**config.mk**
```make
export PLATFORM = asap7
export DESIGN_NAME = rom_arbiter
export DESIGN_NICKNAME = d
export VERILOG_FILES = /design/src/rtl/rom_arbiter.sv
export SDC_FILE = /design/constraint.sdc
export NUM_CORES = 1
export LEC_CHECK = 0
export BUFFER_PORTS_ARGS = -buffer_cell BUFx4_ASAP7_75t_R
export CORE_MARGIN = 1
export CORE_UTILIZATION = 48
export CORNER = BC
export CTS_CLUSTER_DIAMETER = 15
export DETAILED_ROUTE_END_ITERATION = 8
export PLACE_DENSITY = 0.78
export SYNTH_ARGS = -nofsm -noshare
export SYNTH_HDL_FRONTEND = slang
export SYNTH_SLANG_ARGS = --single-unit
```
**constraint.sdc**
```tcl
# times in ps, capacitances in fF
create_clock -name CLK -period 265 [get_ports CLK]
set_clock_uncertainty 10 [all_clocks]
set_input_delay 39.75 -clock CLK [delete_from_list [all_inputs] [get_ports CLK]]
set_output_delay 39.75 -clock CLK [all_outputs]
set_load 2 [all_outputs]
```
**src/rtl/rom_arbiter.sv**
```systemverilog
// Two-port (fetch/load) arbiter in front of a single synchronous-read ROM port.
// One access in flight at a time; round-robin only when both ports contend.
module rom_arbiter #(
  parameter int SIZE = 5
) (
  input  logic            CLK,
  input  logic            RST,
  input  logic            i_req,
  input  logic [SIZE+2:0] i_addr,
  output logic            i_ack,
  output logic [31:0]     i_rdata,
  output logic            i_err,
  input  logic            d_req,
  input  logic [SIZE+2:0] d_addr,
  input  logic [2:0]      d_size,
  output logic            d_ack,
  output logic [31:0]     d_rdata,
  output logic            d_err,
  output logic [SIZE+2:0] rom_addr,
  output logic [2:0]      rom_size,
  output logic            rom_en,
  input  logic [31:0]     rom_data,
  input  logic            rom_exc
);

  typedef enum logic [1:0] {IDLE, ISSUE, RESP} state_t;
  typedef enum logic {PORT_I, PORT_D} port_t;

  state_t state;
  port_t  last_grant;
  port_t  owner;
  logic   exc_q;

  always_ff @(posedge CLK or posedge RST) begin
    if (RST) begin
      state      <= IDLE;
      last_grant <= PORT_D;
      owner      <= PORT_I;
      exc_q      <= 1'b0;
      i_ack      <= 1'b0;
      i_rdata    <= '0;
      i_err      <= 1'b0;
      d_ack      <= 1'b0;
      d_rdata    <= '0;
      d_err      <= 1'b0;
      rom_addr   <= '0;
      rom_size   <= '0;
      rom_en     <= 1'b0;
    end else begin
      case (state)
        IDLE: begin
          i_ack <= 1'b0;
          d_ack <= 1'b0;
          // Under contention the port that did not win last time goes first.
          if (i_req && (!d_req || last_grant == PORT_D)) begin
            rom_addr <= i_addr;
            rom_size <= 3'b010;
            rom_en   <= 1'b1;
            owner    <= PORT_I;
            if (d_req) last_grant <= PORT_I;
            state    <= ISSUE;
          end else if (d_req) begin
            rom_addr <= d_addr;
            rom_size <= d_size;
            rom_en   <= 1'b1;
            owner    <= PORT_D;
            if (i_req) last_grant <= PORT_D;
            state    <= ISSUE;
          end else begin
            rom_en <= 1'b0;
          end
        end
        ISSUE: begin
          // ROM samples addr/size on this edge; its exception is combinational now.
          exc_q <= rom_exc;
          state <= RESP;
        end
        RESP: begin
          if (owner == PORT_I) begin
            i_ack   <= 1'b1;
            i_rdata <= exc_q ? 32'h0 : rom_data;
            i_err   <= exc_q;
          end else begin
            d_ack   <= 1'b1;
            d_rdata <= exc_q ? 32'h0 : rom_data;
            d_err   <= exc_q;
          end
          rom_en <= 1'b0;
          state  <= IDLE;
        end
        default: state <= IDLE;
      endcase
    end
  end

endmodule
```
**asap7_excerpts/config.mk**
```make
# Excerpt of asap7/config.mk
# A value set with ?= is a default, which the design's own settings replace.
export DONT_USE_CELLS          = *x1p*_ASAP7* *xp*_ASAP7*
export DONT_USE_CELLS          += SDF* ICG*
export IO_PLACER_H             ?= M4
export IO_PLACER_V             ?= M5
export PLACE_DENSITY ?= 0.60
export MIN_ROUTING_LAYER       ?= M2
export MIN_CLK_ROUTING_LAYER   ?= M4
export MAX_ROUTING_LAYER       ?= M7
```
**asap7_excerpts/tech.lef**
```lef
# Excerpt of asap7/lef/asap7_tech_1x_201209.lef
LAYER M1
  TYPE ROUTING ;
  DIRECTION VERTICAL ;
  PITCH 0.036 ;
  WIDTH 0.018 ;
END M1
LAYER M2
  TYPE ROUTING ;
  DIRECTION HORIZONTAL ;
  WIDTH 0.018 ;
  PITCH 0.045 0.036 ;
END M2
LAYER M3
  TYPE ROUTING ;
  DIRECTION VERTICAL ;
  PITCH 0.036 ;
  WIDTH 0.018 ;
END M3
LAYER M4
  TYPE ROUTING ;
  DIRECTION HORIZONTAL ;
  PITCH 0.048 ;
  WIDTH 0.024 ;
END M4
LAYER M5
  TYPE ROUTING ;
  DIRECTION VERTICAL ;
  PITCH 0.048 ;
  WIDTH 0.024 ;
END M5
LAYER M6
  TYPE ROUTING ;
  DIRECTION HORIZONTAL ;
  PITCH 0.064 ;
  WIDTH 0.032 ;
END M6
LAYER M7
  TYPE ROUTING ;
  DIRECTION VERTICAL ;
  PITCH 0.064 ;
  WIDTH 0.032 ;
  TYPE ROUTING ;
  DIRECTION VERTICAL ;
END M7
# Excerpt of asap7/lef/asap7sc7p5t_28_R_1x_220121a.lef
SITE asap7sc7p5t
  CLASS CORE ;
  SIZE 0.054 BY 0.270 ;
END asap7sc7p5t
```
**asap7_excerpts/setRC.tcl**
```tcl
# Excerpt of asap7/setRC.tcl
# kohm/um and fF/um, for estimates until the routed wires are extracted.
set_layer_rc -layer M2 -resistance 4.62311E-02 -capacitance 1.84542E-01
set_layer_rc -layer M3 -resistance 3.63251E-02 -capacitance 1.53955E-01
set_layer_rc -layer M4 -resistance 2.03083E-02 -capacitance 1.89434E-01
set_layer_rc -layer M5 -resistance 1.93005E-02 -capacitance 1.71593E-01
set_layer_rc -layer M6 -resistance 1.18619E-02 -capacitance 1.76146E-01
set_layer_rc -layer M7 -resistance 1.25311E-02 -capacitance 1.47030E-01
set_wire_rc -signal -resistance 3.23151E-02 -capacitance 1.73323E-01
set_wire_rc -clock -resistance 5.13971E-02 -capacitance 1.44549E-01
```
**asap7_excerpts/cells.lib**
```liberty
/* Parts of the Liberty data used for synthesis and timing (excerpt, values as in the source). It
   holds, for a selection of cell families, the type with the most instances after synthesis of run
   1. It also covers part of the worst setup path after layout of run 1. Delay tables are given for
   some arcs of that path. Where several tables fit an arc's edges, the slowest sets its delay;
   tables that set no delay on this path are left out. All files have the units and conditions of
   the first. Everything else is left out. */
/* asap7/lib/NLDM/asap7sc7p5t_INVBUF_RVT_FF_nldm_220122.lib.gz */
library (asap7sc7p5t_INVBUF_RVT_FF_nldm_211120) {
  delay_model : table_lookup;
  capacitive_load_unit (1,ff);
  leakage_power_unit : "1pW";
  time_unit : "1ps";
  voltage_unit : "1V";
  input_threshold_pct_fall : 50;
  input_threshold_pct_rise : 50;
  nom_temperature : 0;
  nom_voltage : 0.77;
  output_threshold_pct_fall : 50;
  output_threshold_pct_rise : 50;
  slew_lower_threshold_pct_fall : 10;
  slew_lower_threshold_pct_rise : 10;
  slew_upper_threshold_pct_fall : 90;
  slew_upper_threshold_pct_rise : 90;
  operating_conditions (PVT_0P77V_0C) {
    process : 1;
    temperature : 0;
    voltage : 0.77;
  }
  cell (INVx1_ASAP7_75t_R) {
    area : 0.04374;
    leakage_power () {
      value : 32.6162;
    }
    pin (Y) {
      direction : output;
      function : "!A";
    }
    pin (A) {
      direction : input;
      capacitance : 0.683716;
    }
  }
}
/* asap7/lib/NLDM/asap7sc7p5t_OA_RVT_FF_nldm_211120.lib.gz */
library (asap7sc7p5t_OA_RVT_FF_nldm_211120) {
  lu_table_template (delay_template_7x7_x1) {
    variable_1 : input_net_transition;
    variable_2 : total_output_net_capacitance;
  }
  cell (OA21x2_ASAP7_75t_R) {
    area : 0.10206;
    leakage_power () {
      value : 118.393;
    }
    pin (Y) {
      direction : output;
      function : "(A1 * B) + (A2 * B)";
    }
    pin (A1) {
      direction : input;
      capacitance : 0.618357;
    }
    pin (A2) {
      direction : input;
      capacitance : 0.64849;
    }
    pin (B) {
      direction : input;
      capacitance : 0.636321;
    }
  }
  cell (OAI21x1_ASAP7_75t_R) {
    area : 0.11664;
    pin (Y) {
      direction : output;
      function : "(!A1 * !A2) + (!B)";
      timing () {
        related_pin : "B";
        timing_sense : negative_unate;
        timing_type : combinational;
        when : "(!A1 * A2)";
        cell_fall (delay_template_7x7_x1) {
          index_1 ("5, 10, 20, 40, 80, 160, 320");
          index_2 ("0.72, 1.44, 2.88, 5.76, 11.52, 23.04, 46.08");
          values ( \
            "6.41503, 7.94793, 10.8912, 16.7177, 28.2227, 51.147, 97.0031", \
            "7.78411, 9.36725, 12.2977, 18.1639, 29.6751, 52.5956, 98.4508", \
            "9.66994, 11.7389, 15.2334, 21.1872, 32.652, 55.5896, 101.466", \
            "12.1052, 14.8063, 19.3571, 26.8192, 38.8282, 61.7045, 107.501", \
            "15.1958, 18.5703, 24.6103, 34.2527, 49.8587, 74.4561, 119.809", \
            "19.0765, 23.6156, 31.3625, 44.044, 64.2325, 95.8091, 145.462", \
            "23.9002, 29.6323, 39.6863, 56.1053, 82.5741, 124.173, 187.561" \
          );
        }
      }
    }
    pin (A1) {
      direction : input;
      capacitance : 1.23921;
    }
    pin (A2) {
      direction : input;
      capacitance : 1.07892;
    }
    pin (B) {
      direction : input;
      capacitance : 1.37889;
    }
  }
}
/* asap7/lib/NLDM/asap7sc7p5t_SIMPLE_RVT_FF_nldm_211120.lib.gz */
library (asap7sc7p5t_SIMPLE_RVT_FF_nldm_250407) {
  lu_table_template (delay_template_7x7) {
    variable_1 : input_net_transition;
    variable_2 : total_output_net_capacitance;
  }
  cell (AND2x2_ASAP7_75t_R) {
    area : 0.08748;
    cell_leakage_power : 91.3895;
    leakage_power () {
      value : 91.3895;
    }
    pin (Y) {
      direction : output;
      function : "(A * B)";
    }
    pin (A) {
      direction : input;
      capacitance : 0.565527;
    }
    pin (B) {
      direction : input;
      capacitance : 0.577011;
    }
  }
  cell (AND2x4_ASAP7_75t_R) {
    area : 0.1458;
    pin (Y) {
      direction : output;
      function : "(A * B)";
      timing () {
        related_pin : "B";
        timing_sense : positive_unate;
        timing_type : combinational;
        cell_rise (delay_template_7x7) {
          index_1 ("5, 10, 20, 40, 80, 160, 320");
          index_2 ("2.88, 5.76, 11.52, 23.04, 46.08, 92.16, 184.32");
          values ( \
            "14.0492, 16.5452, 20.8609, 28.7808, 44.1583, 74.7182, 135.736", \
            "15.5063, 17.9984, 22.314, 30.2444, 45.6274, 76.1916, 137.231", \
            "18.0845, 20.5913, 24.9055, 32.8447, 48.2361, 78.8027, 139.829", \
            "21.4356, 23.9774, 28.3677, 36.4382, 51.8432, 82.4045, 143.436", \
            "25.8018, 28.368, 32.7724, 40.7737, 56.2754, 86.9663, 148", \
            "31.0228, 33.8, 38.2879, 46.2863, 61.7711, 92.3017, 153.415", \
            "36.722, 39.8837, 44.7788, 52.8986, 68.2832, 98.8478, 159.849" \
          );
        }
      }
    }
    pin (A) {
      direction : input;
      capacitance : 1.12829;
    }
    pin (B) {
      direction : input;
      capacitance : 1.0873;
    }
  }
}
/* asap7/lib/NLDM/asap7sc7p5t_SEQ_RVT_FF_nldm_220123.lib */
library (asap7sc7p5t_SEQ_RVT_FF_nldm_220123) {
  lu_table_template (delay_template_7x7) {
    variable_1 : input_net_transition;
    variable_2 : total_output_net_capacitance;
  }
  cell (DFFASRHQNx1_ASAP7_75t_R) {
    area : 0.37908;
    leakage_power () {
      value : 190.671;
    }
    pin (QN) {
      direction : output;
      function : "IQN";
      timing () {
        related_pin : "CLK";
        timing_sense : non_unate;
        timing_type : rising_edge;
        cell_rise (delay_template_7x7) {
          index_1 ("5, 10, 20, 40, 80, 160, 320");
          index_2 ("0.72, 1.44, 2.88, 5.76, 11.52, 23.04, 46.08");
          values ( \
            "36.9439, 40.4758, 46.3054, 55.9834, 72.4464, 103.23, 163.707", \
            "38.459, 42.001, 47.8334, 57.5094, 74.0094, 104.727, 165.441", \
            "41.1668, 44.7092, 50.5411, 60.2201, 76.7139, 107.432, 168.159", \
            "45.1073, 48.6359, 54.4694, 64.1477, 80.6348, 111.372, 172.001", \
            "50.24, 53.786, 59.6159, 69.2883, 85.7843, 116.456, 177.253", \
            "56.9003, 60.432, 66.263, 75.9417, 92.3965, 123.158, 183.723", \
            "64.9872, 68.507, 74.3301, 83.9773, 100.474, 131.281, 191.669" \
          );
        }
      }
    }
    pin (CLK) {
      direction : input;
      capacitance : 0.503152;
    }
    pin (D) {
      direction : input;
      capacitance : 0.623429;
    }
    pin (RESETN) {
      direction : input;
      capacitance : 0.802909;
    }
    pin (SETN) {
      direction : input;
      capacitance : 1.16446;
    }
    ff (IQN,IQNN) {
      clear : "!SETN";
      clocked_on : "CLK";
      next_state : "!D";
      preset : "!RESETN";
    }
  }
}
```
Cells and area after synthesis of run 1, for the excerpt's cell types
{ "synth_cells_by_type": {"columns": ["cell", "count", "area_um2"], "rows": [
  ["INVx1", 86, 3.762],
  ["DFFASRHQNx1", 85, 32.222],
  ["OA21x2", 45, 4.593],
  ["AND2x2", 34, 2.974],
  ["OAI21x1", 9, 1.050],
  ["AND2x4", 1, 0.146],
  ["types not in the excerpt (21)", 167, 16.242],
  ["all cells", 427, 60.988]
]} }

Cell delays on the worst setup path of the routed design of run 1
Loads are pin plus wire capacitance. Wire resistance can move a delay away from a plain table lookup.
{ "layout_path_start": {"path_kind": "register to register", "launch_clk_at_ps": 46.8} }
{ "layout_path_arcs": {"columns": ["cell", "pins", "edge_in_out", "input_wire_delay_ps", "in_slew_ps", "output_load_fF", "cell_delay_ps"], "rows": [
  ["DFFASRHQNx1", "CLK to QN", "rise to rise", 0.0, 18.0, 2.89, 50.0],
  ["BUFx3", "A to Y", "rise to rise", 0.2, 27.6, 12.52, 26.3],
  ["AND2x4", "B to Y", "rise to rise", 1.6, 31.0, 4.31, 21.0],
  ["OAI21x1", "B to Y", "rise to fall", 0.3, 11.3, 6.02, 18.9],
  ["INVx3", "A to Y", "fall to rise", 0.5, 32.9, 21.18, 28.6],
  ["OA21x2", "B to Y", "rise to rise", 0.4, 52.8, 2.32, 24.6],
  ["AO22x1", "B1 to Y", "rise to rise", 0.1, 12.4, 0.93, 17.0]
]} }
{ "layout_capture": {"t_arrival_ps": 236.3, "required_time_ps": 288.5, "slack_ps": 52.2} }

==> results of run 1 <==
## power by group through the flow
stage | clock, W | sequential, W | combinational, W
floorplan | 0 | 0.000948 | 0.00116
global placement | 0 | 0.000966 | 0.00163
detailed placement | 0 | 0.000972 | 0.00165
CTS | 0.000287 | 0.000957 | 0.00165
global route | 0.000303 | 0.000966 | 0.00172
finish | 0.000285 | 0.000954 | 0.00164
## cells by family after synthesis
group	after synthesis
AOI/OAI and AO/OA	100
buffers and inverters	123
other	1
DFF	85
xor gates and xnor gates	1
and+or+nand+nor	117
## synthesized netlist by cell type (2+ instances only)
cell and count:
NAND2x1 9, AND4x1 33, OAI21x1 9, BUFx12f 2, AND2x2 34, INVx1 86, DFFASRHQNx1 85, OA22x2 8
AND3x1 3, BUFx2 30, AOI21x1 2, OR3x1 2, AO22x1 2, AO21x1 32, OR4x1 33, NOR2x1 2
OA21x2 45
## area by class of cell
cell class	count	area share
repair buffers	150	0.1890
clock buffers	14	0.01839
clock inverters	1	0.0009017
well taps	82	0.02958
inverters	88	0.04833
tie cells	85	0.04599
flip-flops and latches	85	0.3986
multi-input cells	218	0.2693
## worst max path at each step
stage,endpoint
after detailed placement,rom_size[0]
after floorplan,rom_addr[0]
after global placement,rom_size[2]
after CTS,rom_size[0]
after global routing,rom_size[0]
final,rom_size[0]
## per-layer routing
metal	vias up	routed length, µm	track usage
M7	-	0	0
M6	0	0	0
M5	0	51	0.03455
M4	70	151	0.03110
M3	327	652	0.1890
M2	2531	506	0.2189
M1	1742	-	-
## metrics by stage
stage / instances / worst slack, ps / hold WS (ps)
detailed placement: 705 / 55.01 / 28.97
global placement: 705 / 58.20 / 28.55
global route: 723 / 45.34 / 8.891
floorplan: 511 / 93.04 / 27.22
CTS: 723 / 51.39 / 9.734
finish: 723 / 52.18 / 11.24
## placed cells by master, fill, tap and decap left out, drive strengths merged, types with 2 or more instances in the layout
cell         n
BUF        164
AO22         2
AND3         3
OR4         33
OA22         8
OA21        45
NAND2        9
NOR2         2
OR3          2
OAI21        9
DFFASRHQN   85
INV         89
AO21        33
AND4        33
AOI21        2
AND2        35
TIEHI       85
## tightest hold or removal path: stages
cell and delay [ps]:
BUFx2 11, BUFx4 17, AO22x1 14
## state kept, by name (all words and copies together) (netlist names), 2 cells and up
name / count
rom_addr: 8
state: 2
d_rdata: 32
rom_size: 3
i_rdata: 32
## what timing repair did
item                      4_1_cts  5_1_grt
hold buffers                    3        0
hold endpoints to repair        3        0
setup buffers                   0        0
==> results.cfg, run 1 <==
[pwr]
swShare = 0.3637
comb_power_share = 0.570
p_int_w = 0.001835
ir_drop_mv = 15.57
finalPower_w = 0.002884
leakage_nw = 40.06
power_density_nw_per_um2 = 35670
p_switching_w = 0.001049
clockPowerShare = 0.099
seqPwrFrac = 0.331

[final_layout]
fill_cells = 679
final_util = 0.6502
nets = 693
drive_gt1_frac = 0.4025
syn_to_final_growth_pct = 32.56
fin_area_um2 = 80.85
regArea_um2 = 32.22
multi_input_area_um2 = 21.77
n_antenna_cell = 0

[worst_setup_path]
required_ps = 288
r2r_slack_ps = 52
path_buf_inv = 2
crit_path_start = state[1]
cp_top_family = compound AO/OA/AOI/OAI gates
critical_path.max_fanout = 20
critPathMaxStageDelay_ps = 50
crit_path_start_kind = register
reg2reg_to = rom_size[0]
reg2reg_from = state[1]
cpMaxStageDelayCell = DFFASRHQNx1
reg2regPathDepth = 6
endpoint_kind = register
cp_cell_sequence = BUFx3, AND2x4, OAI21x1, INVx3, OA21x2, AO22x1
worstPathArrival_ps = 236
cp.depth = 6
critPathKind = reg2reg

[detailed_routing]
drt_iter0_markers = 75
routed-via-count = 4670
viasPerCell = 6.459
firstDrtPassIters = 4
final_antenna_net_count = 0
avgRoutedWirePerCell_um = 1.884
finalWirelength_um = 1362
remaining_drc_errors = 0

[hold_path]
min_path_type = in2reg
hp-start = d_size[2]
min_path_cells = 3
hold_end = rom_size[2]

[job]
cap_violations = 0

[yosys]
yosysSeqAreaShare = 0.5283
yosys.area.top_type = DFFASRHQNx1
yosys.area_share.simple = 0.1846
ys_types = 27
ys_ff_latch = 85
synthXorXnorAreaFrac = 0.002630
synth-compound-area-share = 0.1697
synthCells = 427
synthAdderAreaFrac = 0
synth_comb_area_leader = simple AND/OR/NAND/NOR gates
ys.flop_type = DFFASRHQNx1
synthTopCellsByArea = DFFASRHQNx1 (53%), OA21x2 (7.5%), INVx1 (6.2%), AND4x1 (5.5%), OR4x1 (5.5%)
synth_top_cell_area_share = 0.5283
syn_area_per_cell_um2 = 0.1428
synth_warnings = 1
syn_area_um2 = 60.99
async_flop_share = 1.000

[sta]
finalCritPeriodShare = 0.8031
max_freq_ghz = 4.699
period_needed_ps = 212.8
setup_viol = 0
maxSlewViolCount = 0
fin_setup_tns_ps = 0
hold_viol_final = 0
relSlewSlack = 0.4941
tightest_slew_ps = 161.9
rsz0062_at_grt = false

[cts]
cts_max_level = 3
clkLatencyLatePin_ps = 47
clock_path_buffers = 2
cts_root_buf = BUFx4
cts_buffers = 9
clock-sinks = 85
cts_tree = done
clk_pin_slew_ps = 18
cts_resized = 0

[floorplanning]
ios = 136
rows = 41
die_area_um2 = 176.1
die_x_um = 13.27
initial_utilization = 0.4905
die_h_um = 13.27
core-area_um2 = 124.3

[place]
routabilityCongestion = 0.5200
dp_hpwl_um = 997
portBuffers = 135
placed_area_um2 = 79.07

[global_route]
grt_pass1_wl_um = 2200
grt_util_all_layers = 0.09593
grt_pass1_vias = 4468
grt_max_degree = 69
grt_overflow = 0

[run_status]
status = finished clean
No activity file was read; power rests on OpenSTA's default activity.
==> run 2, diff against run 1 <==
==> constraint.sdc (replaced) <==
# times in ps, capacitances in fF
create_clock -name CLK -period 190 [get_ports CLK]
set_clock_uncertainty 10 [all_clocks]
set_input_delay 28.5 -clock CLK [delete_from_list [all_inputs] [get_ports CLK]]
set_output_delay 28.5 -clock CLK [all_outputs]
set_load 2 [all_outputs]
==> run 2 against run 1 <==
Effect of this change:
- die area is the same
- sequential power grew 37%
- global-route usage is essentially flat
- highest routed layer unchanged
==> results.cfg, run 2 (same netlist as run 1, synthesis figures left out) <==
[sta]
tightest_slew_ps = 120.4
hold_viol_final = 0
setup_viol = 0
setup_slack_ps = 13.06
relSlewSlack = 0.6237
period_needed_ps = 176.9
max_freq_ghz = 5.652
maxSlewViolCount = 0
finalCritPeriodShare = 0.9313
rsz0062_at_grt = false
fin_setup_tns_ps = 0

[final_layout]
final_common_cell = BUFx4
final_util = 0.6606
n_antenna_cell = 0
syn_to_final_growth_pct = 34.69
nets = 713
regArea_um2 = 32.22
drive_gt1_frac = 0.4197
reg.largest.list = d_rdata x32, i_rdata x32, rom_addr x8
mostFrequentLayoutCells = BUFx4 (144), INVx1 (85), DFFASRHQNx1 (85), TIEHIx1 (85), OA21x2 (45)
fill_cells = 642
multi_input_area_um2 = 21.77

[pwr]
clockPowerShare = 0.088
swShare = 0.3664
finalPower_w = 0.004015
comb_power_share = 0.585
leakage_nw = 40.87
p_int_w = 0.002544
ir_drop_mv = 23.35
seqPwrFrac = 0.327
power_density_nw_per_um2 = 48870
p_switching_w = 0.001471

[global_route]
grt_pass1_vias = 4472
grt_pass1_wl_um = 2201
grt_max_degree = 69
grt_util_all_layers = 0.09617
grt_overflow = 0

[worst_setup_path]
reg2regPathDepth = 4
required_ps = 223
cpMaxStageDelayCell = DFFASRHQNx1
crit_path_start_kind = register
reg2reg_from = state[1]
cp.depth = 4
crit_end = i_rdata[25]
critPathKind = reg2reg
critical_path.max_fanout = 20
r2r_slack_ps = 13
cpMostUsedCell = BUFx3
cp_cell_sequence = BUFx3, OR3x1, BUFx3, AO21x1
crit_path_start = state[1]
cp_top_family = buffers and inverters
critPathMaxStageDelay_ps = 55
worstPathArrival_ps = 210
reg2reg_to = i_rdata[25]
path_buf_inv = 2
endpoint_kind = register

[cts]
clock-sinks = 85
post-cts-setup-buffers = 0
ctsHoldBuffers = 11
clock_path_buffers = 2
clkLatencyLatePin_ps = 48
cts_max_level = 3
clk_pin_slew_ps = 19
cts_buffers = 9
cts_resized = 0
cts_tree = done
cts_root_buf = BUFx4

[detailed_routing]
routed-via-count = 4755
drt_iter0_markers = 107
final_antenna_net_count = 0
viasPerCell = 6.408
finalWirelength_um = 1374
firstDrtPassIters = 3
avgRoutedWirePerCell_um = 1.852
remaining_drc_errors = 0

[floorplanning]
die_x_um = 13.27
initial_utilization = 0.4905
core-area_um2 = 124.3
die_h_um = 13.27
ios = 136
rows = 41
die_area_um2 = 176.1

[place]
portBuffers = 135
dp_hpwl_um = 991.3
dp_slack_ps = 18.14
routabilityCongestion = 0.5324

[hold_path]
min_path_type = in2reg

[job]
cap_violations = 0

[run_status]
status = finished clean
[run 2: cell count changes in the layout (fill, tap and decap cells not counted), sizes merged]
cell and change:
INV +1, BUF +18
[run 2: worst min-delay path: stages]
cell     delay (ps)
BUFx4            16
NAND2x1           8
OAI21x1           7
OA22x2           17
[run 2: worst min path at each step]
stage,from,end,slack (ps),cells after the start
after global placement,rom_size[1],rom_size[1],28,1
after global routing,rom_exc,exc_q,2,3
after detailed placement,rom_size[1],rom_size[1],29,1
after floorplan,d_size[1],rom_size[1],20,2
after CTS,d_addr[0],rom_addr[0],0.2,3
final,i_addr[1],rom_addr[1],4,4
[run 2: final cells by class]
class | count | area share
clock buffers | 12 | 0.01384
repair buffers | 170 | 0.2052
well taps | 82 | 0.02911
flip-flops and latches | 85 | 0.3923
inverters | 88 | 0.04757
multi-input cells | 218 | 0.2650
clock inverters | 2 | 0.001775
tie cells | 85 | 0.04526
[run 2: power groups by stage]
stage / Combinational, W / Sequential [W] / Clock (W)
floorplan: 0.00162 / 0.00132 / 0
global placement: 0.00233 / 0.00133 / 0
detailed placement: 0.00234 / 0.00134 / 0
CTS: 0.00236 / 0.00132 / 0.000359
global route: 0.00245 / 0.00133 / 0.000377
finish: 0.00235 / 0.00131 / 0.000354
[run 2: per-stage QoR]
| stage | hold WS [ps] | area, µm² | std cells |
|---|---|---|---|
| floorplan | 20.35 | 64.68 | 511 |
| global placement | 28.32 | 79.77 | 713 |
| detailed placement | 28.55 | 79.77 | 713 |
| CTS | 0.2078 | 81.85 | 738 |
| global route | 1.935 | 82.14 | 742 |
| finish | 3.920 | 82.14 | 742 |
[run 2: per-layer routing]
layer	GRT usage	part of all wire	wire length [µm]
M4	0.04072	0.13	178
M7	0	0	0
M5	0.02829	0.039	53
M3	0.1821	0.47	641
M6	0	0	0
M2	0.2251	0.36	500
